[src/rtl/ram_port_arbiter_pkg.sv]
// Shared constants and types for the RAM port arbiter: access size encoding,
// FSM states, lane geometry and the alignment rule.
package ram_port_arbiter_pkg;

  localparam int unsigned DEFAULT_ADDR_W = 16;

  localparam int unsigned DATA_W  = 32;
  localparam int unsigned LANE_W  = 8;
  localparam int unsigned HALF_W  = 16;
  localparam int unsigned OFS_W   = 2;
  localparam int unsigned SHIFT_W = 5;

  localparam logic [1:0] SIZE_B = 2'b00;
  localparam logic [1:0] SIZE_H = 2'b01;
  localparam logic [1:0] SIZE_W = 2'b10;
  localparam logic [1:0] SIZE_R = 2'b11;

  // RMW_READ names the grant cycle itself (read issued combinationally);
  // the register only ever holds IDLE or RMW_WRITE.
  typedef enum logic [1:0] {
    IDLE      = 2'd0,
    RMW_READ  = 2'd1,
    RMW_WRITE = 2'd2
  } state_e;

  function automatic logic misaligned(input logic [1:0] size, input logic [OFS_W-1:0] ofs);
    logic bad;
    case (size)
      SIZE_B:  bad = 1'b0;
      SIZE_H:  bad = ofs[0];
      SIZE_W:  bad = |ofs;
      default: bad = 1'b1;
    endcase
    return bad;
  endfunction

endpackage

[src/rtl/ram_port_arbiter_if.sv]
// Core-side request/response bundle: fetch port plus load/store data port.
interface ram_port_arbiter_if #(
  parameter int unsigned ADDR_W = ram_port_arbiter_pkg::DEFAULT_ADDR_W
);
  logic              if_req_valid;
  logic              if_req_ready;
  logic [ADDR_W-1:0] if_req_addr;
  logic              if_rsp_valid;
  logic [31:0]       if_rsp_data;
  logic              if_rsp_err;

  logic              d_req_valid;
  logic              d_req_ready;
  logic [ADDR_W-1:0] d_req_addr;
  logic              d_req_we;
  logic [1:0]        d_req_size;
  logic              d_req_unsigned;
  logic [31:0]       d_req_wdata;
  logic              d_rsp_valid;
  logic [31:0]       d_rsp_rdata;
  logic              d_rsp_err;

  modport master (
    output if_req_valid, if_req_addr,
    input  if_req_ready, if_rsp_valid, if_rsp_data, if_rsp_err,
    output d_req_valid, d_req_addr, d_req_we, d_req_size, d_req_unsigned, d_req_wdata,
    input  d_req_ready, d_rsp_valid, d_rsp_rdata, d_rsp_err
  );

  modport slave (
    input  if_req_valid, if_req_addr,
    output if_req_ready, if_rsp_valid, if_rsp_data, if_rsp_err,
    input  d_req_valid, d_req_addr, d_req_we, d_req_size, d_req_unsigned, d_req_wdata,
    output d_req_ready, d_rsp_valid, d_rsp_rdata, d_rsp_err
  );
endinterface

[src/rtl/ram_port_arbiter_lane_unit.sv]
// Combinational lane logic: little-endian load extract/extend and
// sub-word store merge into a RAM word.
module ram_lane_unit
  import ram_port_arbiter_pkg::*;
(
  input  logic [DATA_W-1:0] word_i,
  input  logic [OFS_W-1:0]  ofs_i,
  input  logic [1:0]        size_i,
  input  logic              uns_i,
  input  logic [DATA_W-1:0] wdata_i,
  output logic [DATA_W-1:0] rdata_o,
  output logic [DATA_W-1:0] merge_o
);
  logic [SHIFT_W-1:0] byte_sh;
  logic [SHIFT_W-1:0] half_sh;
  logic [LANE_W-1:0]  byte_v;
  logic [HALF_W-1:0]  half_v;

  always_comb begin
    byte_sh = {ofs_i, 3'b000};
    half_sh = {ofs_i[1], 4'b0000};
    byte_v  = LANE_W'(word_i >> byte_sh);
    half_v  = HALF_W'(word_i >> half_sh);
    rdata_o = '0;
    merge_o = word_i;
    case (size_i)
      SIZE_B: begin
        rdata_o = uns_i ? DATA_W'(byte_v) : {{(DATA_W-LANE_W){byte_v[LANE_W-1]}}, byte_v};
        merge_o = (word_i & ~(DATA_W'(32'hFF) << byte_sh))
                | (DATA_W'(wdata_i[LANE_W-1:0]) << byte_sh);
      end
      SIZE_H: begin
        rdata_o = uns_i ? DATA_W'(half_v) : {{(DATA_W-HALF_W){half_v[HALF_W-1]}}, half_v};
        merge_o = (word_i & ~(DATA_W'(32'hFFFF) << half_sh))
                | (DATA_W'(wdata_i[HALF_W-1:0]) << half_sh);
      end
      SIZE_W: begin
        rdata_o = word_i;
        merge_o = wdata_i;
      end
      default: begin
        rdata_o = '0;
        merge_o = word_i;
      end
    endcase
  end
endmodule

[src/rtl/ram_port_arbiter.sv]
// Shares one single-port RAM between instruction fetch and the data port,
// with RMW for sub-word stores and a starvation guard for fetch.
module ram_port_arbiter
  import ram_port_arbiter_pkg::*;
#(
  parameter int unsigned ADDR_W       = DEFAULT_ADDR_W,
  parameter int unsigned STARVE_LIMIT = 4
) (
  input  logic                clk,
  input  logic                rst,
  ram_port_arbiter_if.slave   core,
  output logic                ram_wren,
  output logic [ADDR_W-1:0]   ram_address,
  output logic [DATA_W-1:0]   ram_write_data,
  input  logic [DATA_W-1:0]   ram_data
);
  localparam int unsigned CNT_W = $clog2(STARVE_LIMIT + 1);

  state_e              state_q, state_d;
  logic [CNT_W-1:0]    starve_q, starve_d;
  logic [ADDR_W-1:0]   addr_q, addr_d;
  logic [DATA_W-1:0]   wdata_q, wdata_d;
  logic                if_pend_q, if_pend_d, if_err_q, if_err_d;
  logic                d_pend_q, d_pend_d, d_err_q, d_err_d, d_load_q, d_load_d;
  logic [OFS_W-1:0]    d_ofs_q, d_ofs_d;
  logic [1:0]          d_size_q, d_size_d;
  logic                d_uns_q, d_uns_d;
  logic [DATA_W-1:0]   d_st_q, d_st_d;

  logic                force_if, if_ready, d_ready, if_grant, d_grant, mis;
  logic [DATA_W-1:0]   lane_rdata, lane_merge;

  assign force_if = (starve_q == CNT_W'(STARVE_LIMIT));

  ram_lane_unit u_lane (
    .word_i  (ram_data),
    .ofs_i   (d_ofs_q),
    .size_i  (d_size_q),
    .uns_i   (d_uns_q),
    .wdata_i (d_st_q),
    .rdata_o (lane_rdata),
    .merge_o (lane_merge)
  );

  // Grant, RAM drive and next-state; RAM address/data are the next register values.
  always_comb begin
    state_d   = state_q;
    starve_d  = starve_q;
    addr_d    = addr_q;
    wdata_d   = wdata_q;
    if_pend_d = 1'b0;
    if_err_d  = if_err_q;
    d_pend_d  = 1'b0;
    d_err_d   = d_err_q;
    d_load_d  = d_load_q;
    d_ofs_d   = d_ofs_q;
    d_size_d  = d_size_q;
    d_uns_d   = d_uns_q;
    d_st_d    = d_st_q;
    if_ready  = 1'b0;
    d_ready   = 1'b0;
    if_grant  = 1'b0;
    d_grant   = 1'b0;
    ram_wren  = 1'b0;
    mis       = 1'b0;

    if (rst) begin
      state_d  = IDLE;
      starve_d = '0;
      addr_d   = '0;
      wdata_d  = '0;
      if_err_d = 1'b0;
      d_err_d  = 1'b0;
      d_load_d = 1'b0;
      d_ofs_d  = '0;
      d_size_d = '0;
      d_uns_d  = 1'b0;
      d_st_d   = '0;
    end else begin
      case (state_q)
        IDLE: begin
          d_ready  = !(force_if && core.if_req_valid);
          if_ready = !core.d_req_valid || force_if;
          if_grant = core.if_req_valid && if_ready;
          d_grant  = core.d_req_valid && d_ready;
          if (if_grant) begin
            addr_d    = {core.if_req_addr[ADDR_W-1:2], 2'b00};
            if_pend_d = 1'b1;
            if_err_d  = |core.if_req_addr[1:0];
          end else if (d_grant) begin
            addr_d   = {core.d_req_addr[ADDR_W-1:2], 2'b00};
            mis      = misaligned(core.d_req_size, core.d_req_addr[1:0]);
            d_ofs_d  = core.d_req_addr[1:0];
            d_size_d = core.d_req_size;
            d_uns_d  = core.d_req_unsigned;
            d_st_d   = core.d_req_wdata;
            if (!mis && core.d_req_we && core.d_req_size != SIZE_W) begin
              state_d = RMW_WRITE;
            end else begin
              d_pend_d = 1'b1;
              d_err_d  = mis;
              d_load_d = !core.d_req_we;
              if (core.d_req_we && !mis) begin
                ram_wren = 1'b1;
                wdata_d  = core.d_req_wdata;
              end
            end
          end
        end
        RMW_WRITE: begin
          ram_wren = 1'b1;
          wdata_d  = lane_merge;
          d_pend_d = 1'b1;
          d_err_d  = 1'b0;
          d_load_d = 1'b0;
          state_d  = IDLE;
        end
        default: state_d = IDLE;
      endcase

      if (!core.if_req_valid || if_grant) starve_d = '0;
      else if (d_grant && !force_if)      starve_d = starve_q + CNT_W'(1);
    end
  end

  always_ff @(posedge clk) begin
    state_q   <= state_d;
    starve_q  <= starve_d;
    addr_q    <= addr_d;
    wdata_q   <= wdata_d;
    if_pend_q <= if_pend_d;
    if_err_q  <= if_err_d;
    d_pend_q  <= d_pend_d;
    d_err_q   <= d_err_d;
    d_load_q  <= d_load_d;
    d_ofs_q   <= d_ofs_d;
    d_size_q  <= d_size_d;
    d_uns_q   <= d_uns_d;
    d_st_q    <= d_st_d;
  end

  assign ram_address    = addr_d;
  assign ram_write_data = wdata_d;

  // RAM read data lands the cycle after the grant, alongside the response pulse.
  assign core.if_req_ready = if_ready;
  assign core.d_req_ready  = d_ready;
  assign core.if_rsp_valid = if_pend_q;
  assign core.if_rsp_err   = if_pend_q && if_err_q;
  assign core.if_rsp_data  = (if_pend_q && !if_err_q) ? ram_data : '0;
  assign core.d_rsp_valid  = d_pend_q;
  assign core.d_rsp_err    = d_pend_q && d_err_q;
  assign core.d_rsp_rdata  = (d_pend_q && d_load_q && !d_err_q) ? lane_rdata : '0;

endmodule
[src/flat_wrapper.sv]
// flat-port wrapper written by rule: the top's interface ports become plain ports
module ram_port_arbiter_flat import ram_port_arbiter_pkg::*;
#(
  parameter int unsigned ADDR_W       = DEFAULT_ADDR_W,
  parameter int unsigned STARVE_LIMIT = 4
)
  (clk, rst, ram_wren, ram_address, ram_write_data, ram_data, core_if_req_valid, core_if_req_addr, core_if_req_ready, core_if_rsp_valid, core_if_rsp_data, core_if_rsp_err, core_d_req_valid, core_d_req_addr, core_d_req_we, core_d_req_size, core_d_req_unsigned, core_d_req_wdata, core_d_req_ready, core_d_rsp_valid, core_d_rsp_rdata, core_d_rsp_err);
  ram_port_arbiter_if #(.ADDR_W(ADDR_W)) core_i ();
  input  logic clk;
  input  logic rst;
  output logic ram_wren;
  output logic [ADDR_W-1:0] ram_address;
  output logic [DATA_W-1:0] ram_write_data;
  input  logic [DATA_W-1:0] ram_data;
  input wire logic [$bits(core_i.if_req_valid)-1:0] core_if_req_valid;
  input wire logic [$bits(core_i.if_req_addr)-1:0] core_if_req_addr;
  output wire logic [$bits(core_i.if_req_ready)-1:0] core_if_req_ready;
  output wire logic [$bits(core_i.if_rsp_valid)-1:0] core_if_rsp_valid;
  output wire logic [$bits(core_i.if_rsp_data)-1:0] core_if_rsp_data;
  output wire logic [$bits(core_i.if_rsp_err)-1:0] core_if_rsp_err;
  input wire logic [$bits(core_i.d_req_valid)-1:0] core_d_req_valid;
  input wire logic [$bits(core_i.d_req_addr)-1:0] core_d_req_addr;
  input wire logic [$bits(core_i.d_req_we)-1:0] core_d_req_we;
  input wire logic [$bits(core_i.d_req_size)-1:0] core_d_req_size;
  input wire logic [$bits(core_i.d_req_unsigned)-1:0] core_d_req_unsigned;
  input wire logic [$bits(core_i.d_req_wdata)-1:0] core_d_req_wdata;
  output wire logic [$bits(core_i.d_req_ready)-1:0] core_d_req_ready;
  output wire logic [$bits(core_i.d_rsp_valid)-1:0] core_d_rsp_valid;
  output wire logic [$bits(core_i.d_rsp_rdata)-1:0] core_d_rsp_rdata;
  output wire logic [$bits(core_i.d_rsp_err)-1:0] core_d_rsp_err;
  assign core_i.if_req_valid = core_if_req_valid;
  assign core_i.if_req_addr = core_if_req_addr;
  assign core_if_req_ready = core_i.if_req_ready;
  assign core_if_rsp_valid = core_i.if_rsp_valid;
  assign core_if_rsp_data = core_i.if_rsp_data;
  assign core_if_rsp_err = core_i.if_rsp_err;
  assign core_i.d_req_valid = core_d_req_valid;
  assign core_i.d_req_addr = core_d_req_addr;
  assign core_i.d_req_we = core_d_req_we;
  assign core_i.d_req_size = core_d_req_size;
  assign core_i.d_req_unsigned = core_d_req_unsigned;
  assign core_i.d_req_wdata = core_d_req_wdata;
  assign core_d_req_ready = core_i.d_req_ready;
  assign core_d_rsp_valid = core_i.d_rsp_valid;
  assign core_d_rsp_rdata = core_i.d_rsp_rdata;
  assign core_d_rsp_err = core_i.d_rsp_err;
  ram_port_arbiter #(.ADDR_W(ADDR_W), .STARVE_LIMIT(STARVE_LIMIT)) u_core (.clk(clk), .rst(rst), .core(core_i), .ram_wren(ram_wren), .ram_address(ram_address), .ram_write_data(ram_write_data), .ram_data(ram_data));
endmodule
[config.mk]
export PLATFORM = ihp-sg13g2
export DESIGN_NAME = ram_port_arbiter_flat
export DESIGN_NICKNAME = d
export VERILOG_FILES = /design/src/rtl/ram_port_arbiter_pkg.sv /design/src/rtl/ram_port_arbiter_if.sv /design/src/rtl/ram_port_arbiter_lane_unit.sv /design/src/rtl/ram_port_arbiter.sv /design/src/flat_wrapper.sv
export SDC_FILE = /design/constraint.sdc
export NUM_CORES = 1
export LEC_CHECK = 0
export ABC_CLOCK_PERIOD_IN_PS = 1800
export BUFFER_PORTS_ARGS = -buffer_cell sg13g2_buf_2
export CAP_MARGIN = 10
export CORE_UTILIZATION = 47
export DETAILED_ROUTE_END_ITERATION = 12
export PLACE_DENSITY = 0.79
export SYNTH_ARGS = -nofsm -noshare
export SYNTH_HDL_FRONTEND = slang
export SYNTH_SLANG_ARGS = --single-unit
[constraint.sdc]
create_clock -name clk -period 1.8 [get_ports clk]
set_input_delay 0.36 -clock clk [delete_from_list [all_inputs] [get_ports clk]]
set_output_delay 0.36 -clock clk [all_outputs]
set_load 0.01 [all_outputs]
==> results.py, run 1 <==
metrics = {
    "floorplan": {
        "die_w_um": 190,
        "die_y_um": 190,
        "ios": 223,
        "n_tap_cell": 0,
        "row_count": 40,
        "dieArea_um2": 36300,
        "initial_core_util": 0.484,
        "core_area_um2": 23400,
    },
    "power": {
        "internal-power_mw": 4.65,
        "swShare": 0.194,
        "p_seq_frac": 0.522,
        "pwr-share-clk": 0.341,
        "combPwrFrac": 0.137,
        "cellPowerDensity_nw_per_um2": 356,
        "switching_power_mw": 1.12,
        "power_leakage_nw": 553,
        "ir_drop_uv": 7390,
    },
    "timing": {
        "hold_slack_ns": 0.250,
        "fmax_mhz": 530,
        "final-setup-viol-count": 36,
        "maxSlewViolCount": 0,
        "drv_fanout": 1,
        "rsz0062_at_grt": "true",
        "tightest_slew_ns": 0.302,
        "finalCritPeriodShare": 1.05,
        "setup_ws_ns": -0.0866,
        "finClkSkew_ns": 0.00375,
        "hold_viol": 0,
        "fin_crit_ns": 1.89,
        "slew_headroom": 0.880,
    },
    "clocking": {
        "cts.sinks": 94,
        "clk_pin_slew_ns": 0.03,
        "clk_latency_ns": 0.30,
        "cts_tree": "built",
        "htree_levels": 4,
        "cts_buffers": 17,
        "cts-root-buf": "buf_8",
        "hold_buffers": 0,
        "clk_path_buf_depth": 2,
    },
    "synthesis": {
        "netlist_area_um2": 11400,
        "synth_comb_area_leader": "compound AO/OA/AOI/OAI gates",
        "synth_compound_area_frac": 0.242,
        "yosys-mux-area-fraction": 0.0193,
        "synth_xor_area_frac": 0.00128,
        "yosys.area_share.simple": 0.238,
        "avgSynthCellArea_um2": 14.5,
        "synth_cell_types": 35,
        "yosys_register_bits": 94,
        "seq_area_frac_synth": 0.406,
        "syn_inst": 781,
        "ys_warn_count": 1,
        "yosys_most_used_dff": "dfrbpq_1",
    },
    "setup_path": {
        "crit_type": "flip-flop to output pin",
        "crit_buf_inv": 3,
        "critPathMaxFanout": 7,
        "cp_top_family": "compound AO/OA/AOI/OAI gates",
        "slowest_delay_ns": 0.22,
        "end_kind": "output pin",
        "crit_arrival_ns": 1.53,
        "crit_required_ns": 1.44,
        "crit_slowest_cell": "dfrbpq_2",
        "start_kind": "flip-flop",
        "crit_path_cell_trace": "or2_2, a221oi_1, buf_2, a22oi_1, a221oi_1, buf_1, buf_2",
    },
    "place": {
        "numPortBuffers": 222,
        "globalplace.congestion": 0.523,
        "dpl_worst_slack_ns": 0.00707,
        "placed_area_um2": 14300,
        "place_hpwl_um": 27200,
    },
    "route": {
        "vias_per_cell": 6.00,
        "vias": 7480,
        "totalWireLength_um": 35300,
        "drt-pass1-iter-count": 5,
        "routedWlPerCell_um": 28.3,
        "first_iter_violations": 663,
        "ant_nets": 0,
        "drc": 0,
    },
    "grt": {
        "gr-total-overflow": 0,
        "grt_first_pass_wirelength_um": 51800,
        "grt.total_usage": 0.126,
        "grt_max_degree": 17,
        "antenna_found_initial": 0,
        "grt_pass1_vias": 7281,
    },
    "cells_and_area": {
        "final_cell_mix": "260 x buf_2, 158 x buf_1, 94 x tiehi",
        "final_cell_area_um2": 16200,
        "final_layout_size_suffix_gt1_frac": 0.279,
        "layout_commonest_cell": "buf_2",
        "num-nets-final": 1351,
        "areaGrowthSynthToFinish_pct": 42.8,
        "antenna_cells": 0,
    },
    "worst_hold_path": {
        "hp-class": "input pin to flip-flop",
    },
    "outcome": {
        "status": "finished, violations left",
        "violations": "fanout limit, setup timing",
    },
    "job": {
        "cap_violations": 0,
    },
}
[worst reg2reg max path, stage delays in order, from the launching register on]
cell and delay (ns):
dfrbpq_2 0.22, or2_2 0.15, a221oi_1 0.12, buf_2 0.16, a22oi_1 0.11, a221oi_1 0.20
buf_1 0.12, buf_2 0.08, buf_2 0.07, buf_2 0.07, buf_2 0.07, buf_2 0.07
buf_1 0.06, buf_1 0.06, buf_1 0.07, buf_1 0.07, buf_1 0.06
[final timing paths]
kind | from | end | slack [ns] | depth (start not counted)
hold / removal | core_d_req_wdata[13] | u_core.d_st_q[13] | 0.25 | 3
hold reg to reg | u_core.addr_q[0] | u_core.addr_q[0] | 0.27 | 1
setup / recovery | u_core.d_size_q[0] | ram_write_data[15] | -0.09 | 7
setup reg to reg | u_core.d_size_q[0] | u_core.wdata_q[24] | -0.07 | 16
[cell families after synthesis]
kind of cell,after synthesis
AOI/OAI and AO/OA,257
xor gates and xnor gates,1
buffers and inverters,125
DFF,94
muxes,11
other,1
and+or+nand+nor,292
[stage by stage]
stage               utilization  std cells  setup TNS (ns)  total power, mW
global placement          0.612       1141               0             3.70
finish                    0.692       1247           -1.50             5.78
floorplan                     -        874               0             3.40
detailed placement        0.612       1141               0             3.71
global route              0.692       1247           -6.36             5.97
CTS                       0.673       1215         -0.0821             5.74
[cell usage after synthesis, types with 2 or more instances]
cell | count | area, um2
a21o_1 | 34 | 432
a21oi_1 | 82 | 744
a221oi_1 | 48 | 697
a22oi_1 | 17 | 184
and2_1 | 41 | 372
and3_1 | 17 | 216
buf_1 | 46 | 334
buf_2 | 30 | 272
buf_4 | 9 | 131
buf_8 | 3 | 70.8
dfrbpq_1 | 94 | 4600
inv_1 | 34 | 185
inv_2 | 2 | 14.5
mux2_1 | 10 | 181
nand2_1 | 25 | 181
nand2b_1 | 10 | 90.7
nand3_1 | 46 | 417
nand3b_1 | 3 | 38.1
nor2_1 | 53 | 385
nor2_2 | 2 | 21.8
nor2b_1 | 16 | 145
nor3_1 | 5 | 45.4
nor4_1 | 50 | 544
o21ai_1 | 76 | 689
or2_1 | 18 | 163
[what timing repair did]
action,CTS,global route
gates cloned,0,0
resized for setup,47,39
setup buffers,55,41
setup endpoints to repair,69,78
pin swaps,27,52
[power by group through the flow]
stage / logic [mW] / clock network, mW / registers [mW]
global placement: 0.664 / 0 / 3.03
detailed placement: 0.674 / 0 / 3.03
global route: 0.861 / 2.09 / 3.02
CTS: 0.726 / 2.01 / 3.01
floorplan: 0.387 / 0 / 3.01
finish: 0.791 / 1.97 / 3.01
[layer usage]
metal / global-route usage / wire length, um / vias to the layer above
Metal3: 0.195 / 15400 / 391
Metal1: - / - / 3729
Metal2: 0.315 / 17500 / 3340
Metal4: 0.00528 / 2330 / 20
Metal5: 0 / 113 / -
[registers in the layout, summed over array words and instances (netlist names), 2 cells and up]
register         flops
u_core.wdata_q      32
u_core.starve_q      3
u_core.d_size_q      2
u_core.d_st_q       32
u_core.d_ofs_q       2
u_core.addr_q       16
[final cells by class]
type	count	area, um2
Fill cell	1197	7230
Multi-Input combinational cell	561	5940
Sequential cell	94	4620
Timing Repair Buffer	443	4020
Clock buffer	17	749
Tie cell	94	682
Inverter	36	200
Clock inverter	2	10.9
No activity file was read; power rests on OpenSTA's default activity.
==> run 2, diff against run 1 <==
==> constraint.sdc (replaced) <==
create_clock -name clk -period 1.8 [get_ports clk]
set_input_delay 0 -clock clk [delete_from_list [all_inputs] [get_ports clk]]
set_output_delay 0 -clock clk [all_outputs]
set_load 0.01 [all_outputs]
==> run 2 against run 1 <==
Sequential power about the same; via count is essentially flat; worst setup slack gained 0.19 ns; the run ends with fanout limit unresolved; die area stayed put; register-to-register slack gained 0.17 ns; worst hold slack worse by 0.22 ns; highest routed layer unchanged; maximum frequency is 11% higher; critical path type is now flip-flop to flip-flop.
==> results.py, run 2 (same netlist as run 1, synthesis figures left out) <==
metrics = {
    "outcome": {
        "status": "finished, violations left",
        "violations": "fanout limit",
    },
    "job": {
        "cap_violations": 0,
    },
    "setup_path": {
        "slowest_delay_ns": 0.42,
        "end_kind": "flip-flop",
        "critPathMaxFanout": 8,
        "start_kind": "flip-flop",
        "crit_path_cell_trace": "nand2b_1, o21ai_1, and2_1, buf_1, a221oi_1, dlygate4sd3_1",
        "crit_slowest_cell": "dlygate4sd3_1",
        "crit_required_ns": 1.98,
        "crit_arrival_ns": 1.88,
        "crit_type": "flip-flop to flip-flop",
    },
    "timing": {
        "finalCritPeriodShare": 0.944,
        "hold_viol": 0,
        "tightest_slew_ns": 0.484,
        "final-setup-viol-count": 0,
        "maxSlewViolCount": 0,
        "finClkSkew_ns": 0.00597,
        "fin_crit_ns": 1.70,
        "slew_headroom": 0.807,
        "fin_tns_setup_ns": 0,
        "fmax_mhz": 589,
        "drv_fanout": 1,
    },
    "route": {
        "totalWireLength_um": 34700,
        "metal4_length_um": 1980,
        "drc": 0,
        "first_iter_violations": 650,
        "ant_nets": 0,
        "wl_metal3_um": 15300,
        "drt-metal2-wl_um": 17400,
        "routedWlPerCell_um": 28.5,
        "vias": 7487,
        "drt-pass1-iter-count": 5,
        "vias_per_cell": 6.14,
    },
    "grt": {
        "antenna_found_initial": 0,
        "gr-total-overflow": 0,
        "grt.total_usage": 0.124,
        "grt_max_degree": 17,
        "grt_pass1_vias": 7374,
        "grt_first_pass_wirelength_um": 51500,
    },
    "power": {
        "cellPowerDensity_nw_per_um2": 359,
        "power_leakage_nw": 571,
        "ir_drop_uv": 7820,
    },
    "clocking": {
        "clk_pin_slew_ns": 0.03,
        "cts_tree": "built",
        "htree_levels": 4,
        "cts-root-buf": "buf_8",
        "clk_path_buf_depth": 2,
        "clk_latency_ns": 0.30,
        "cts_buffers": 17,
        "cts.sinks": 94,
    },
    "cells_and_area": {
        "final_layout_size_suffix_gt1_frac": 0.219,
        "areaGrowthSynthToFinish_pct": 41.8,
        "num-nets-final": 1323,
        "reg_top3": "u_core.d_st_q x32, u_core.wdata_q x32, u_core.addr_q x16",
        "fillerInstances": 1151,
        "antenna_cells": 0,
        "layout_commonest_cell": "buf_2",
        "post-route-util": 0.687,
        "final_cell_mix": "230 x buf_2, 113 x buf_1, 94 x dfrbpq_1, 94 x tiehi, 81 x a21oi_1",
    },
    "floorplan": {
        "ios": 223,
        "n_tap_cell": 0,
        "initial_core_util": 0.484,
        "die_y_um": 190,
        "core_area_um2": 23400,
        "row_count": 40,
        "dieArea_um2": 36300,
        "die_w_um": 190,
    },
    "worst_hold_path": {
        "hp-class": "input pin to flip-flop",
    },
    "place": {
        "place_hpwl_um": 27100,
        "globalplace.congestion": 0.519,
        "numPortBuffers": 222,
    },
}
[run 2: area by class of cell]
class	count	area [um2]	share of cell area
inverters	36	200	0.0124
flip-flops and latches	94	4600	0.286
repair buffers	415	4080	0.254
tie cells	94	682	0.0424
clock inverters	2	10.9	0.000676
multi-input cells	561	5770	0.358
clock buffers	17	749	0.0466
[run 2: power breakdown]
part           internal (mW)  total (mW)  switching, mW
Clock                   1.33        1.98          0.648
Combinational          0.361       0.785          0.423
Sequential              2.97        3.01         0.0438
Total                   4.66        5.78           1.12
[run 2: critical path: cells and delay by family, from the launching register on]
kind                   cells  cell delay, ns
AOI/OAI and AO/OA          2            0.35
buffers and inverters      2            0.63
DFF                        1            0.21
and+or+nand+nor            2            0.37
[run 2: final timing paths]
path                       start          endpoint  slack (ns)  cells past startpoint
max           u_core.starve_q[1]  u_core.addr_q[8]        0.10                      6
min          core_if_req_addr[1]   u_core.if_err_q        0.03                      4
max reg2reg   u_core.starve_q[1]  u_core.addr_q[8]        0.10                      6
min reg2reg     u_core.addr_q[1]  u_core.addr_q[1]        0.27                      1
[run 2: metrics by stage]
stage	hold slack, ns	worst slack, ns	instance area [um2]	instances	power [mW]
6_report	0.0264	0.101	16100	1219	5.78
5_1_grt	0.0109	-0.0135	16100	1219	5.94
4_1_cts	0.00392	0.0374	15900	1212	5.76
3_5_place_dp	0.195	0.291	14000	1120	3.68
3_3_place_gp	0.189	0.354	14000	1120	3.67
2_1_floorplan	0.0707	0.493	12000	874	3.40
[run 2: repair_timing]
action                                 CTS  global route
setup endpoints to repair                4            42
gates resized for setup                  0            15
setup buffers                            2             7
pin swaps                                1             4
endpoints found under the hold margin   71             0
hold buffers                            71             0
[run 2: metal layers]
metal   part of all wire  global-route usage
Metal5           0.00081                   0
Metal4             0.057             0.00479
Metal3              0.44               0.193
Metal2              0.50               0.313
==> run 3, diff against run 2 <==
--- a/config.mk
+++ b/config.mk
@@ -10,6 +10,8 @@
 export CAP_MARGIN = 10
 export CORE_UTILIZATION = 47
 export DETAILED_ROUTE_END_ITERATION = 12
+export GPL_TIMING_DRIVEN = 1
+export MAX_ROUTING_LAYER = Metal4
 export PLACE_DENSITY = 0.79
 export SYNTH_ARGS = -nofsm -noshare
 export SYNTH_HDL_FRONTEND = slang
==> run 3 against run 2 <==
The run still ends with fanout limit unresolved; die area is the same; sequential share of layout area is essentially flat; largest power group unchanged; sequential power is essentially flat; highest routed layer is now Metal4.
==> results.py, run 3 (same netlist as run 1, synthesis figures left out) <==
metrics = {
    "power": {
        "pwr-share-clk": 0.343,
        "switching_power_mw": 1.11,
        "cellPowerDensity_nw_per_um2": 359,
        "swShare": 0.193,
        "internal-power_mw": 4.66,
        "power_leakage_nw": 571,
        "combPwrFrac": 0.136,
        "ir_drop_uv": 7810,
        "p_seq_frac": 0.521,
    },
    "grt": {
        "grt_max_degree": 17,
        "gr-total-overflow": 0,
        "antenna_found_initial": 0,
        "metal4_usage": 0.00467,
        "grt_pass1_vias": 7428,
        "grt-busiest-layer": "Metal2",
        "grt.total_usage": 0.172,
        "metal2_usage": 0.314,
        "grt_first_pass_wirelength_um": 51600,
        "metal3_usage": 0.193,
    },
    "clocking": {
        "htree_levels": 4,
        "cts-root-buf": "buf_8",
        "cts_tree": "built",
        "cts_buffers": 17,
        "cts.sinks": 94,
        "clk_pin_slew_ns": 0.03,
        "clk_path_buf_depth": 2,
        "clk_latency_ns": 0.30,
    },
    "timing": {
        "slew_headroom": 0.812,
        "fin_crit_ns": 1.68,
        "final-setup-viol-count": 0,
        "hold_viol": 0,
        "setup_ws_ns": 0.122,
        "tightest_slew_ns": 0.470,
        "drv_fanout": 1,
        "finClkSkew_ns": 0.00590,
        "hold_slack_ns": 0.0263,
        "finalCritPeriodShare": 0.932,
        "fin_tns_setup_ns": 0,
        "fmax_mhz": 596,
        "maxSlewViolCount": 0,
    },
    "route": {
        "drt-pass1-iter-count": 5,
        "first_iter_violations": 670,
        "drc": 0,
        "ant_nets": 0,
        "metal4_length_um": 1850,
        "vias": 7427,
        "totalWireLength_um": 34700,
        "wl_metal3_um": 15400,
        "vias_per_cell": 6.10,
        "routedWlPerCell_um": 28.5,
        "drt-metal2-wl_um": 17500,
    },
    "cells_and_area": {
        "final_layout_size_suffix_gt1_frac": 0.221,
        "layout.cells.non_filler": 1218,
        "reg_top3": "u_core.d_st_q x32, u_core.wdata_q x32, u_core.addr_q x16",
        "areaGrowthSynthToFinish_pct": 41.7,
        "final_cell_mix": "232 x buf_2, 110 x buf_1, 94 x dfrbpq_1, 94 x tiehi, 81 x a21oi_1",
        "num-nets-final": 1322,
        "layout_commonest_cell": "buf_2",
        "antenna_cells": 0,
    },
    "floorplan": {
        "die_y_um": 190,
        "dieArea_um2": 36300,
        "n_tap_cell": 0,
        "die_w_um": 190,
        "ios": 223,
        "row_count": 40,
        "initial_core_util": 0.484,
        "core_area_um2": 23400,
    },
    "worst_hold_path": {
        "whs_endpoint": "u_core.if_err_q",
        "min_from": "core_if_req_addr[1]",
        "whs_path_depth": 4,
        "hp-class": "input pin to flip-flop",
    },
    "setup_path": {
        "end_kind": "output pin",
        "rrSetupSlack_ns": 0.13,
        "regToRegStartpoint": "u_core.starve_q[1]",
        "crit_required_ns": 1.80,
        "crit_type": "input pin to output pin",
        "start_kind": "input pin",
        "crit_arrival_ns": 1.68,
        "timing.rr.end": "u_core.addr_q[5]",
        "r2r_cells": 7,
        "critPathMaxFanout": 8,
    },
    "outcome": {
        "violations": "fanout limit",
        "status": "finished, violations left",
    },
    "place": {
        "globalplace.congestion": 0.652,
        "placed_cells": 1120,
        "dpl_worst_slack_ns": 0.291,
        "place_hpwl_um": 27100,
        "numPortBuffers": 222,
    },
    "job": {
        "cap_violations": 0,
    },
}
run 3: power groups by stage:
stage	sequential (mW)	combinational [mW]	clock, mW
floorplan	3.01	0.387	0
global placement	3.03	0.640	0
detailed placement	3.03	0.649	0
CTS	3.01	0.756	2.00
global route	3.01	0.851	2.08
finish	3.01	0.785	1.98
run 3: critical path: stages:
cell	delay [ns]
dlygate4sd3_1	0.37
buf_2	0.09
nor3_1	0.16
and3_1	0.24
buf_1	0.17
buf_1	0.19
a21oi_1	0.11
nor4_1	0.20
buf_2	0.15
run 3: through the flow:
step	cell area (um2)	power (mW)	util
5_1_grt	16100	5.94	0.686
3_3_place_gp	14000	3.67	0.598
6_report	16100	5.78	0.686
2_1_floorplan	12000	3.40	-
4_1_cts	15900	5.76	0.680
3_5_place_dp	14000	3.68	0.598
run 3: routing by layer:
metal,up-vias,share of wire
Metal3,317,0.44
Metal2,3424,0.50
Metal1,3686,-
Metal5,-,0
Metal4,0,0.053
run 3: worst max-delay path by stage:
stage                            start                 end  slack [ns]  cells after the start
finish              core_d_req_addr[1]  ram_write_data[19]        0.12                      9
detailed placement  u_core.starve_q[1]  u_core.wdata_q[17]        0.29                      6
global route        core_d_req_addr[1]  ram_write_data[17]       -0.01                      9
global placement    u_core.starve_q[1]  u_core.wdata_q[22]        0.35                      6
CTS                 u_core.d_size_q[1]   ram_write_data[3]        0.04                      6
floorplan            u_core.d_ofs_q[0]   u_core.wdata_q[2]        0.49                      8
run 3: area by class of cell:
type / instances / area (um2)
tie cells: 94 / 682
fillers: 1153 / 7350
clock inverters: 2 / 10.9
multi-input cells: 561 / 5770
flip-flops and latches: 94 / 4600
inverters: 36 / 200
repair buffers: 414 / 4080
clock buffers: 17 / 749
run 3: repair_timing:
item                                    CTS  global route
endpoints found under the setup margin    4            42
endpoints found under the hold margin    71             0
hold buffers                             71             0
pin swaps                                 1             4
resized for setup                         0            17
setup buffers                             2             6
